==> src/rtl/idli_fetch_buf_m_if.sv <==
// Fetch-buffer handshake bundle.
// Carries the SQI nibble stream, counter phase and flush into the buffer, and the
// decoder-facing instruction handshake, stall and overflow flags back out.
//   master : upstream/decoder side (drives i_* signals, observes o_* signals)
//   slave  : the fetch buffer itself
interface idli_fetch_buf_m_if;
    logic [1:0]  i_fb_ctr;
    logic        i_fb_ctr_last_cycle;
    logic [3:0]  i_fb_rd_data;
    logic        i_fb_rd_data_vld;
    logic        i_fb_flush;
    logic [15:0] o_fb_instr;
    logic        o_fb_instr_vld;
    logic        i_fb_instr_acp;
    logic        o_fb_stall;
    logic        o_fb_ovf;

    modport master (
        output i_fb_ctr, i_fb_ctr_last_cycle, i_fb_rd_data, i_fb_rd_data_vld,
               i_fb_flush, i_fb_instr_acp,
        input  o_fb_instr, o_fb_instr_vld, o_fb_stall, o_fb_ovf
    );

    modport slave (
        input  i_fb_ctr, i_fb_ctr_last_cycle, i_fb_rd_data, i_fb_rd_data_vld,
               i_fb_flush, i_fb_instr_acp,
        output o_fb_instr, o_fb_instr_vld, o_fb_stall, o_fb_ovf
    );
endinterface

==> src/rtl/idli_fetch_buf_m.sv <==
// Instruction fetch buffer.
// Assembles four little-endian nibbles (one per counter value) into a 16-bit word and
// pushes complete words into a DEPTH-entry first-word-fall-through FIFO read by the decoder.
// Ports:
//   i_fb_gck   : core clock, all state updates on posedge
//   i_fb_rst_n : synchronous active-low reset, overrides flush and handshakes
//   io_fb      : slave side of idli_fetch_buf_m_if
//                (nibble input, flush, instr/vld/acp handshake, stall, ovf)
module idli_fetch_buf_m #(
    parameter int unsigned DEPTH = 2  // 2 or 4
) (
    input  logic                i_fb_gck,
    input  logic                i_fb_rst_n,
    idli_fetch_buf_m_if.slave   io_fb
);

    localparam int unsigned PW = $clog2(DEPTH);
    localparam int unsigned CW = PW + 1;
    localparam logic [CW-1:0] FULL = CW'(DEPTH);

    logic [15:0]   r_mem [DEPTH];
    logic [PW-1:0] r_wr_ptr;
    logic [PW-1:0] r_rd_ptr;
    logic [CW-1:0] r_count;
    // Only the three earlier nibbles need storing; the top nibble arrives on the
    // completing cycle and goes straight into the FIFO.
    logic [11:0]   r_asm;
    logic [2:0]    r_mask;
    logic          r_ovf;

    logic          w_full;
    logic          w_vld;
    logic          w_complete;
    logic          w_pop;
    logic          w_push;
    logic          w_drop;
    logic [15:0]   w_word;

    assign w_full     = (r_count == FULL);
    assign w_vld      = (r_count != '0);
    assign w_complete = io_fb.i_fb_ctr_last_cycle & io_fb.i_fb_rd_data_vld & (&r_mask);
    assign w_pop      = w_vld & io_fb.i_fb_instr_acp;
    // A pop in the same cycle frees the slot, so pushing while full is legal then.
    assign w_push     = w_complete & (~w_full | w_pop);
    assign w_drop     = w_complete & w_full & ~w_pop;
    assign w_word     = {io_fb.i_fb_rd_data, r_asm};

    // Nibble assembly
    always_ff @(posedge i_fb_gck) begin
        if (!i_fb_rst_n) begin
            r_asm  <= '0;
            r_mask <= '0;
        end else if (io_fb.i_fb_flush || io_fb.i_fb_ctr_last_cycle) begin
            // Mask clears at every period end, after the push decision used it.
            r_mask <= '0;
        end else if (io_fb.i_fb_rd_data_vld) begin
            case (io_fb.i_fb_ctr)
                2'd0: begin r_asm[3:0]  <= io_fb.i_fb_rd_data; r_mask[0] <= 1'b1; end
                2'd1: begin r_asm[7:4]  <= io_fb.i_fb_rd_data; r_mask[1] <= 1'b1; end
                2'd2: begin r_asm[11:8] <= io_fb.i_fb_rd_data; r_mask[2] <= 1'b1; end
                default: ;
            endcase
        end
    end

    // FIFO control
    always_ff @(posedge i_fb_gck) begin
        if (!i_fb_rst_n) begin
            r_wr_ptr <= '0;
            r_rd_ptr <= '0;
            r_count  <= '0;
            r_ovf    <= 1'b0;
        end else if (io_fb.i_fb_flush) begin
            r_wr_ptr <= '0;
            r_rd_ptr <= '0;
            r_count  <= '0;
            r_ovf    <= 1'b0;
        end else begin
            r_ovf <= w_drop;
            if (w_push) r_wr_ptr <= r_wr_ptr + 1'b1;
            if (w_pop)  r_rd_ptr <= r_rd_ptr + 1'b1;
            unique case ({w_push, w_pop})
                2'b10:   r_count <= r_count + 1'b1;
                2'b01:   r_count <= r_count - 1'b1;
                default: r_count <= r_count;
            endcase
        end
    end

    // Storage, cleared at reset so the head reads 0 rather than X
    always_ff @(posedge i_fb_gck) begin
        if (!i_fb_rst_n) begin
            for (int unsigned i = 0; i < DEPTH; i++) r_mem[i] <= '0;
        end else if (!io_fb.i_fb_flush && w_push) begin
            r_mem[r_wr_ptr] <= w_word;
        end
    end

    assign io_fb.o_fb_instr     = r_mem[r_rd_ptr];
    assign io_fb.o_fb_instr_vld = w_vld;
    assign io_fb.o_fb_stall     = w_full;
    assign io_fb.o_fb_ovf       = r_ovf;

endmodule

==> src/flat_wrapper.sv <==
// flat-port wrapper written by rule: the top's interface ports become plain ports
module idli_fetch_buf_m_flat 
#(
    parameter int unsigned DEPTH = 2           
)
  (i_fb_gck, i_fb_rst_n, io_fb_i_fb_ctr, io_fb_i_fb_ctr_last_cycle, io_fb_i_fb_rd_data, io_fb_i_fb_rd_data_vld, io_fb_i_fb_flush, io_fb_i_fb_instr_acp, io_fb_o_fb_instr, io_fb_o_fb_instr_vld, io_fb_o_fb_stall, io_fb_o_fb_ovf);
  idli_fetch_buf_m_if io_fb_i ();
  input  logic i_fb_gck;
  input  logic i_fb_rst_n;
  input wire logic [$bits(io_fb_i.i_fb_ctr)-1:0] io_fb_i_fb_ctr;
  input wire logic [$bits(io_fb_i.i_fb_ctr_last_cycle)-1:0] io_fb_i_fb_ctr_last_cycle;
  input wire logic [$bits(io_fb_i.i_fb_rd_data)-1:0] io_fb_i_fb_rd_data;
  input wire logic [$bits(io_fb_i.i_fb_rd_data_vld)-1:0] io_fb_i_fb_rd_data_vld;
  input wire logic [$bits(io_fb_i.i_fb_flush)-1:0] io_fb_i_fb_flush;
  input wire logic [$bits(io_fb_i.i_fb_instr_acp)-1:0] io_fb_i_fb_instr_acp;
  output wire logic [$bits(io_fb_i.o_fb_instr)-1:0] io_fb_o_fb_instr;
  output wire logic [$bits(io_fb_i.o_fb_instr_vld)-1:0] io_fb_o_fb_instr_vld;
  output wire logic [$bits(io_fb_i.o_fb_stall)-1:0] io_fb_o_fb_stall;
  output wire logic [$bits(io_fb_i.o_fb_ovf)-1:0] io_fb_o_fb_ovf;
  assign io_fb_i.i_fb_ctr = io_fb_i_fb_ctr;
  assign io_fb_i.i_fb_ctr_last_cycle = io_fb_i_fb_ctr_last_cycle;
  assign io_fb_i.i_fb_rd_data = io_fb_i_fb_rd_data;
  assign io_fb_i.i_fb_rd_data_vld = io_fb_i_fb_rd_data_vld;
  assign io_fb_i.i_fb_flush = io_fb_i_fb_flush;
  assign io_fb_i.i_fb_instr_acp = io_fb_i_fb_instr_acp;
  assign io_fb_o_fb_instr = io_fb_i.o_fb_instr;
  assign io_fb_o_fb_instr_vld = io_fb_i.o_fb_instr_vld;
  assign io_fb_o_fb_stall = io_fb_i.o_fb_stall;
  assign io_fb_o_fb_ovf = io_fb_i.o_fb_ovf;
  idli_fetch_buf_m #(.DEPTH(DEPTH)) u_core (.i_fb_gck(i_fb_gck), .i_fb_rst_n(i_fb_rst_n), .io_fb(io_fb_i));
endmodule
==> config.mk <==
export PLATFORM = ihp-sg13g2
export DESIGN_NAME = idli_fetch_buf_m_flat
export DESIGN_NICKNAME = d
export VERILOG_FILES = /design/src/rtl/idli_fetch_buf_m_if.sv /design/src/rtl/idli_fetch_buf_m.sv /design/src/flat_wrapper.sv
export SDC_FILE = /design/constraint.sdc
export NUM_CORES = 1
export LEC_CHECK = 0
export BUFFER_PORTS_ARGS = -buffer_cell sg13g2_buf_1
export CAP_MARGIN = 40
export CORE_MARGIN = 17
export CORE_UTILIZATION = 25
export DETAILED_ROUTE_END_ITERATION = 10
export PLACE_DENSITY = 0.51
export SYNTH_ARGS = -nofsm -noshare
export SYNTH_HDL_FRONTEND = slang
export SYNTH_SLANG_ARGS = --single-unit
==> constraint.sdc <==
create_clock -name i_fb_gck -period 1.7 [get_ports i_fb_gck]
set_clock_uncertainty 0.05 [all_clocks]
set_input_delay 0.17 -clock i_fb_gck [delete_from_list [all_inputs] [get_ports i_fb_gck]]
set_output_delay 0.17 -clock i_fb_gck [all_outputs]
set_load 0.01 [all_outputs]
==> flow_summary.yaml, run 1 <==
grt:
  globalRoutemetal2Util_pct: 8.89
  most_used_routing_layer_in_global_routing: "Metal2"
  gr-usage-metal3_pct: 6.41
  grt_metal4_usage_pct: 0
  grt_util_all_layers_pct: 3.76
  antenna_found_initial: 0
  grt_start_max_net_pins: 9
  via_count_of_the_first_global_routing_pass: 1922
  global_route_wire_length_before_repair_um: 12100
  gr-total-overflow: 0
min_path:
  hold_class: "in2reg"
  hold_start: "io_fb_i_fb_rd_data_vld"
drt:
  post_drt_wl_per_cell_um: 23.2
  antenna_violating_nets_post_route: 0
  drc_errors: 0
  routed-via-count: 1724
  wirelength_um: 7570
  detail_route.iter0.violations: 84
  drt_pre_antenna_iters: 4
  vias_per_cell: 5.29
cts:
  number_of_resized_instances_in_the_post_cts_repair_step: 0
  cts_setup_buffers: 0
  cts_tree: "built"
  clock_sink_count: 53
  path_clk_slew_ps: 60
  cts.root.buffer_cell: "buf_4"
  cts_buffers: 9
  worst_skew_pair.late_latency_ps: 240
  cts-hold-fix-buffers: 0
  clk_path_buf_depth: 2
  h_tree_depth_reported_by_cts: 3
die:
  initial_utilization_pct: 26.0
  floorplan.core_area_um2: 18100
  num_rows: 35
  ios: 31
  nWellTaps: 0
  fp.dieH_um: 171
  die-area_um2: 29300
  fp.dieW_um: 171
yosys:
  synth.ff_latch_count: 53
  yosys_top_cell_by_area: "dfrbpq_1"
  yosysUniqueCellTypes: 26
  synth_warnings: 1
  synth_top_area_share_pct: 55.1
  synthTopCellsByArea: "dfrbpq_1, mux2_1, and2_1"
  synth.cell_area_um2: 4710
  postSynthCellCount: 227
  synth.avg_cell_area_um2: 20.8
  synth_sequential_area_ratio_pct: 55.1
setup_path:
  crit_path_start_kind: "flip-flop"
  crit_type: "reg2reg"
  critPathArrivalTime_ps: 1520
  crit_path_end_kind: "flip-flop"
  worst_ep_required_time_ps: 1770
  crit_path_max_fanout: 8
  r2r-start: "u_core.r_mask[0]"
  critPathLaunch: "u_core.r_mask[0]"
timing:
  post_route_setup_tns_ps: 0
  timing.max_slew.rel_slack_pct: 84.3
  grt_setup_unrepaired: "no"
  layout_worst_path_cycle_share_pct: 85.1
  max_clk_rate_mhz: 691
  hold_slack_ps: 108
  worst-slew-pin-transition_ps: 393
  drv_fanout: 0
  finalMaxSlewViolations: 0
  final_hold_violations: 0
  setup_viol: 0
  finalWorstPathRequiredPeriod_ps: 1450
cells_and_area:
  drive_above_1_share_pct: 8.28
  n_antenna_cell: 0
  fill_cells: 1218
  area_delta_synth_final_pct: 15.4
  finalNetCount: 337
flow_run:
  max_cap_viol_count: 0
power:
  power.density_cell_area_nw_per_um2: 408
  max-vdd-ir-drop_v: 0.00351
  cellLeakagePower_nw: 806
placement:
  buffer_ports.inserted: 30
  routability_congestion: 0.476
  place_hpwl_um: 5660
outcome:
  run_status: "completed"
cells by family (layout without fill, tap and decap cells):
group	after synthesis	count (layout)	synth area share, %
simple gates	83	83	16.8
flops	53	53	55.1
mux	52	52	20.5
buf+inv	19	66	3.73
compound gates	18	18	3.46
other cells	1	53	0.154
xor+xnor	1	1	0.308
cells in the mapped netlist:
master and count:
nand2_2 1, mux2_2 12, buf_2 1, a21oi_1 8, nand2b_1 2, and2_1 36
nor4_2 3, or2_1 1, nor4_1 2, and4_2 1, buf_8 3, xor2_1 1
nor2b_1 4, or3_2 1, nor2_1 3, nand2_1 11, nor3_1 8, o21ai_1 10
mux2_1 40, buf_1 8, nand4_1 1, nand3_1 8, inv_1 7, or4_1 1
dfrbpq_1 53, tiehi 1
report_power, final:
part,internal (W),switching (W)
Combinational,0.0000138,0.0000432
Clock,0.000201,0.000279
Sequential,0.00168,0.00000211
Total,0.00190,0.000324
path summary, 6_finish.rpt:
check	cells after the start	to	slack (ps)
hold reg to reg	2	u_core.r_mask[1]	250
hold / removal	3	u_core.r_mask[1]	110
setup reg to reg	5	u_core.r_mem[1][4]	250
setup / recovery	5	u_core.r_mem[1][4]	250
cell type report:
type                            instances  area, um2  share of cell area [%]
Timing Repair Buffer                   47        341                    6.27
Sequential cell                        53       2600                    47.7
Multi-Input combinational cell        154       1930                    35.5
Clock buffer                            9        131                    2.40
Inverter                                7       38.1                   0.700
Tie cell                               53        385                    7.07
Clock inverter                          3       16.3                   0.300
worst max-delay path: stages, from the launching register on:
cell,delay [ps]
dfrbpq_1,210
and4_2,220
nand2_2,110
nor4_2,200
buf_1,300
mux2_2,240
flip-flops by register name (all words and copies together), names as in the netlist, named ones only:
name and flops:
u_core.io_fb.o_fb_ovf 1, u_core.r_wr_ptr 1, u_core.r_count 2, u_core.r_mem 32
u_core.r_mask 3, u_core.r_asm 12, u_core.r_rd_ptr 1
routing by layer:
metal / wire length, um / up-vias
Metal1: - / 970
Metal5: 0 / -
Metal3: 3420 / 4
Metal4: 11 / 0
Metal2: 4130 / 750
cells in the final DEF, fill, tap and decap left out:
| cell type | netlist | layout |
|---|---|---|
| nor3_1 | 8 | 8 |
| a21oi_1 | 8 | 8 |
| nand2b_1 | 2 | 2 |
| nand2_1 | 11 | 11 |
| buf_4 | 0 | 9 |
| mux2_1 | 40 | 40 |
| nor2b_1 | 4 | 4 |
| nor4_2 | 3 | 3 |
| o21ai_1 | 10 | 10 |
| or2_1 | 1 | 1 |
| nor4_1 | 2 | 2 |
| nand4_1 | 1 | 1 |
| buf_1 | 8 | 47 |
| or3_2 | 1 | 1 |
| inv_1 | 7 | 10 |
| xor2_1 | 1 | 1 |
| tiehi | 1 | 53 |
| dfrbpq_1 | 53 | 53 |
| mux2_2 | 12 | 12 |
| and2_1 | 36 | 36 |
| and4_2 | 1 | 1 |
| nand3_1 | 8 | 8 |
| nor2_1 | 3 | 3 |
| nand2_2 | 1 | 1 |
| or4_1 | 1 | 1 |
stage by stage:
step | area, um2 | power (W) | utilization [%] | std cells | setup WS (ps)
5_1_grt | 5440 | 0.00230 | 30.1 | 326 | 155
4_1_cts | 5440 | 0.00224 | 30.1 | 326 | 230
3_3_place_gp | 5290 | 0.00177 | 29.3 | 314 | 184
3_5_place_dp | 5290 | 0.00177 | 29.3 | 314 | 152
2_1_floorplan | 5090 | 0.00175 | - | 279 | 383
6_report | 5440 | 0.00222 | 30.1 | 326 | 253
(Power assumes the default switching activity.)
==> inputs of run 2 (changes only) <==
- CORE_ASPECT_RATIO: default -> 1.4
==> flow_summary.yaml, run 2 (synthesis results as in run 1) <==
outcome:
  run_status: "completed"
setup_path:
  worst_ep_required_time_ps: 1710
  crit_path_start_kind: "flip-flop"
  crit_path_max_fanout: 8
  critPathArrivalTime_ps: 1370
  crit_path_end_kind: "flip-flop"
  crit_type: "reg2reg"
grt:
  via_count_of_the_first_global_routing_pass: 1801
  grt_start_max_net_pins: 9
  gr-total-overflow: 0
  grt_util_all_layers_pct: 3.72
  antenna_found_initial: 0
  global_route_wire_length_before_repair_um: 12000
drt:
  detail_route.iter0.violations: 84
  antenna_violating_nets_post_route: 0
  drt_pre_antenna_iters: 4
  wirelength_um: 7620
  drc_errors: 0
  vias_per_cell: 5.31
  routed-via-count: 1738
  post_drt_wl_per_cell_um: 23.3
die:
  nWellTaps: 0
  ios: 31
  floorplan.core_area_um2: 18400
  initial_utilization_pct: 25.7
  num_rows: 42
  fp.dieH_um: 196
  fp.dieW_um: 150
  die-area_um2: 29500
cells_and_area:
  register_with_the_most_flip_flops: "u_core.r_mem"
  largest_reg_flops: 32
  utilization_pct: 30.1
  largestRegisters: "u_core.r_mem: 32 flops, u_core.r_asm: 12 flops, u_core.r_mask: 3 flops"
  layout.cells.most_common_list: "dfrbpq_1, tiehi, buf_1, mux2_1, and2_1"
  n_antenna_cell: 0
  area_delta_synth_final_pct: 17.4
  finalNetCount: 338
  fill_cells: 1242
  drive_above_1_share_pct: 8.56
timing:
  setup_viol: 0
  layout_worst_path_cycle_share_pct: 79.9
  final_hold_violations: 0
  drv_fanout: 0
  max_clk_rate_mhz: 736
  timing.max_slew.rel_slack_pct: 84.4
  grt_setup_unrepaired: "no"
  post_route_setup_tns_ps: 0
  finalWorstPathRequiredPeriod_ps: 1360
  worst-slew-pin-transition_ps: 391
  finalMaxSlewViolations: 0
cts:
  cts_buffers: 9
  clock_sink_count: 53
  cts_setup_buffers: 0
  cts_tree: "built"
  number_of_resized_instances_in_the_post_cts_repair_step: 0
  h_tree_depth_reported_by_cts: 3
  cts.root.buffer_cell: "buf_8"
  clk_path_buf_depth: 2
  cts-hold-fix-buffers: 0
  path_clk_slew_ps: 30
  worst_skew_pair.late_latency_ps: 180
flow_run:
  max_cap_viol_count: 0
min_path:
  hold_class: "in2reg"
placement:
  buffer_ports.inserted: 30
  routability_congestion: 0.497
  place_hpwl_um: 5950
power:
  power.density_cell_area_nw_per_um2: 441
  cellLeakagePower_nw: 818
  max-vdd-ir-drop_v: 0.00453
-- run 2: cell types whose count changed in the layout (fill, tap and decap cells not counted) --
cell,delta
buf_4,-9
buf_8,+9
buf_2,+1
-- run 2: through the flow --
| step | setup WS (ps) | hold WS, ps | power, W | area (um2) | std cells |
|---|---|---|---|---|---|
| floorplan | 383 | 179 | 0.00175 | 5090 | 279 |
| global placement | 263 | 238 | 0.00177 | 5300 | 315 |
| detailed placement | 248 | 237 | 0.00177 | 5300 | 315 |
| CTS | 323 | 158 | 0.00247 | 5530 | 327 |
| global route | 234 | 186 | 0.00253 | 5530 | 327 |
| finish | 341 | 183 | 0.00244 | 5530 | 327 |
-- run 2: path summary, 6_finish.rpt --
kind	start	endpoint	slack (ps)	cells past startpoint
setup / recovery	u_core.r_mask[0]	u_core.r_mem[0][4]	340	5
setup reg to reg	u_core.r_mask[0]	u_core.r_mem[0][4]	340	5
hold reg to reg	u_core.r_mask[2]	u_core.r_mask[2]	250	2
hold / removal	io_fb_i_fb_rd_data[1]	u_core.r_asm[9]	180	3
-- run 2: report_power, final --
part / switching, W / internal, W
Clock: 0.000295 / 0.000395
Combinational: 0.0000434 / 0.0000134
Sequential: 0.00000193 / 0.00169
-- run 2: layout make-up --
| class | count | area [um2] | share of cell area, % |
|---|---|---|---|
| flip-flops and latches | 53 | 2600 | 46.9 |
| multi-input cells | 154 | 1930 | 35.0 |
| tie cells | 53 | 385 | 6.95 |
| repair buffers | 48 | 350 | 6.33 |
| clock buffers | 9 | 212 | 3.84 |
| inverters | 7 | 38.1 | 0.689 |
| clock inverters | 3 | 16.3 | 0.295 |
-- run 2: critical path, cell delays in order (launching register included) --
cell,delay [ps]
dfrbpq_1,200
and4_2,220
nand2_2,110
nor4_2,170
buf_1,260
mux2_2,230
-- run 2: per-layer routing --
metal / vias to the layer above / wire length [um] / GRT usage (%)
Metal1: 970 / - / -
Metal2: 747 / 4200 / 9.45
Metal3: 21 / 3270 / 5.77
Metal4: 0 / 152 / 0
Metal5: - / 0 / 0
==> inputs of run 3 (changes only) <==
- clock period: 1.7 -> 1.4 ns (I/O delays scaled with it)
==> flow_summary.yaml, run 3 (synthesis results as in run 1) <==
timing:
  worst-slew-pin-transition_ps: 297
  layout_worst_path_cycle_share_pct: 92.9
  post_route_setup_tns_ps: 0
  drv_fanout: 0
  finalWorstPathRequiredPeriod_ps: 1300
  max_clk_rate_mhz: 769
  grt_setup_unrepaired: "no"
  setup_viol: 0
  final_hold_violations: 0
  finalMaxSlewViolations: 0
  hold_slack_ps: 152
  timing.max_slew.rel_slack_pct: 88.1
cts:
  path_clk_slew_ps: 30
  clock_sink_count: 53
  number_of_resized_instances_in_the_post_cts_repair_step: 0
  clk_path_buf_depth: 2
  cts.root.buffer_cell: "buf_8"
  h_tree_depth_reported_by_cts: 3
  worst_skew_pair.late_latency_ps: 180
  cts-hold-fix-buffers: 0
  cts_setup_buffers: 0
  cts_tree: "built"
  cts_buffers: 9
grt:
  grt_start_max_net_pins: 9
  via_count_of_the_first_global_routing_pass: 1926
  antenna_found_initial: 0
  grt_util_all_layers_pct: 3.73
  global_route_wire_length_before_repair_um: 12200
  gr-total-overflow: 0
die:
  ios: 31
  die-area_um2: 29500
  fp.dieW_um: 150
  nWellTaps: 0
  initial_utilization_pct: 25.7
  floorplan.core_area_um2: 18400
  fp.dieH_um: 196
  num_rows: 42
power:
  power_frac_comb_pct: 2.4
  cellLeakagePower_nw: 817
  p_int_w: 0.00255
  power.net_switching_w: 0.000426
  swShare_pct: 14.3
  power.clock.fraction_pct: 28.6
  share_seq_of_total_power_pct: 69.1
  max-vdd-ir-drop_v: 0.00428
  fin_total_pwr_w: 0.00298
  power.density_cell_area_nw_per_um2: 536
drt:
  wirelength_um: 7640
  top_layer_used: "Metal4"
  vias_per_cell: 5.22
  detail_route.iter0.violations: 65
  drc_errors: 0
  routed-wl-metal3_um: 3260
  routed-via-count: 1722
  routed-wl-metal4_um: 101
  antenna_violating_nets_post_route: 0
  routedLengthmetal2_um: 4290
  post_drt_wl_per_cell_um: 23.2
  drt_pre_antenna_iters: 4
cells_and_area:
  register_with_the_most_flip_flops: "u_core.r_mem"
  largestRegisters: "u_core.r_mem: 32 flops, u_core.r_asm: 12 flops, u_core.r_mask: 3 flops"
  largest_reg_flops: 32
  finish.instance_area_um2: 5560
  seqCellArea_um2: 2600
  fill_cells: 1237
  utilization_pct: 30.3
  layout.cells.most_common_list: "dfrbpq_1, tiehi, buf_1, mux2_1, and2_1"
  combined_area_of_the_multi_input_logic_cells_um2: 1930
  area_delta_synth_final_pct: 17.9
  n_antenna_cell: 0
  drive_above_1_share_pct: 9.09
  finalNetCount: 341
setup_path:
  crit_type: "reg2reg"
  crit_path_start_kind: "flip-flop"
  critPathArrivalTime_ps: 1310
  worst_ep_required_time_ps: 1410
  crit_path_max_fanout: 6
  crit_path_end_kind: "flip-flop"
min_path:
  hold_class: "in2reg"
placement:
  place_hpwl_um: 5870
  routability_congestion: 0.488
  placed_area_um2: 5330
  buffer_ports.inserted: 30
flow_run:
  max_cap_viol_count: 0
outcome:
  run_status: "completed"
==> run 3: worst max-delay path: stages (launching register included) <==
cell	delay, ps
dfrbpq_1	200
and4_2	220
nand2_2	110
nor4_2	190
buf_1	220
mux2_1	200
==> run 3: cell type report <==
cell class | count | area share (%)
clock buffers | 9 | 3.82
inverters | 7 | 0.686
repair buffers | 51 | 6.76
tie cells | 53 | 6.92
multi-input cells | 154 | 34.8
flip-flops and latches | 53 | 46.7
clock inverters | 3 | 0.294
==> run 3: through the flow <==
stage | instances | setup WS [ps]
2_1_floorplan | 279 | 83.1
3_3_place_gp | 318 | 104
3_5_place_dp | 318 | 81.4
4_1_cts | 330 | 84.1
5_1_grt | 330 | 16.2
6_report | 330 | 99.7
==> run 3: final timing paths <==
kind | slack (ps) | startpoint | cells after the start | end
max | 100 | u_core.r_mask[0] | 5 | u_core.r_mem[1][6]
min | 150 | io_fb_i_fb_rd_data[1] | 3 | u_core.r_asm[9]
max reg2reg | 100 | u_core.r_mask[0] | 5 | u_core.r_mem[1][6]
min reg2reg | 250 | u_core.r_asm[8] | 2 | u_core.r_asm[8]
==> run 3: power groups by stage <==
stage | Combinational (W) | Clock [W] | Sequential (W)
final | 0.0000705 | 0.000851 | 0.00206
after global routing | 0.0000806 | 0.000938 | 0.00206
after CTS | 0.0000697 | 0.000882 | 0.00206
after detailed placement | 0.0000696 | 0 | 0.00208
after global placement | 0.0000698 | 0 | 0.00208
after floorplan | 0.0000433 | 0 | 0.00208
==> run 3: metal layers <==
layer / GRT usage, % / vias up
Metal5: 0 / -
Metal3: 5.93 / 17
Metal2: 9.28 / 727
Metal4: 0 / 0
Metal1: - / 978
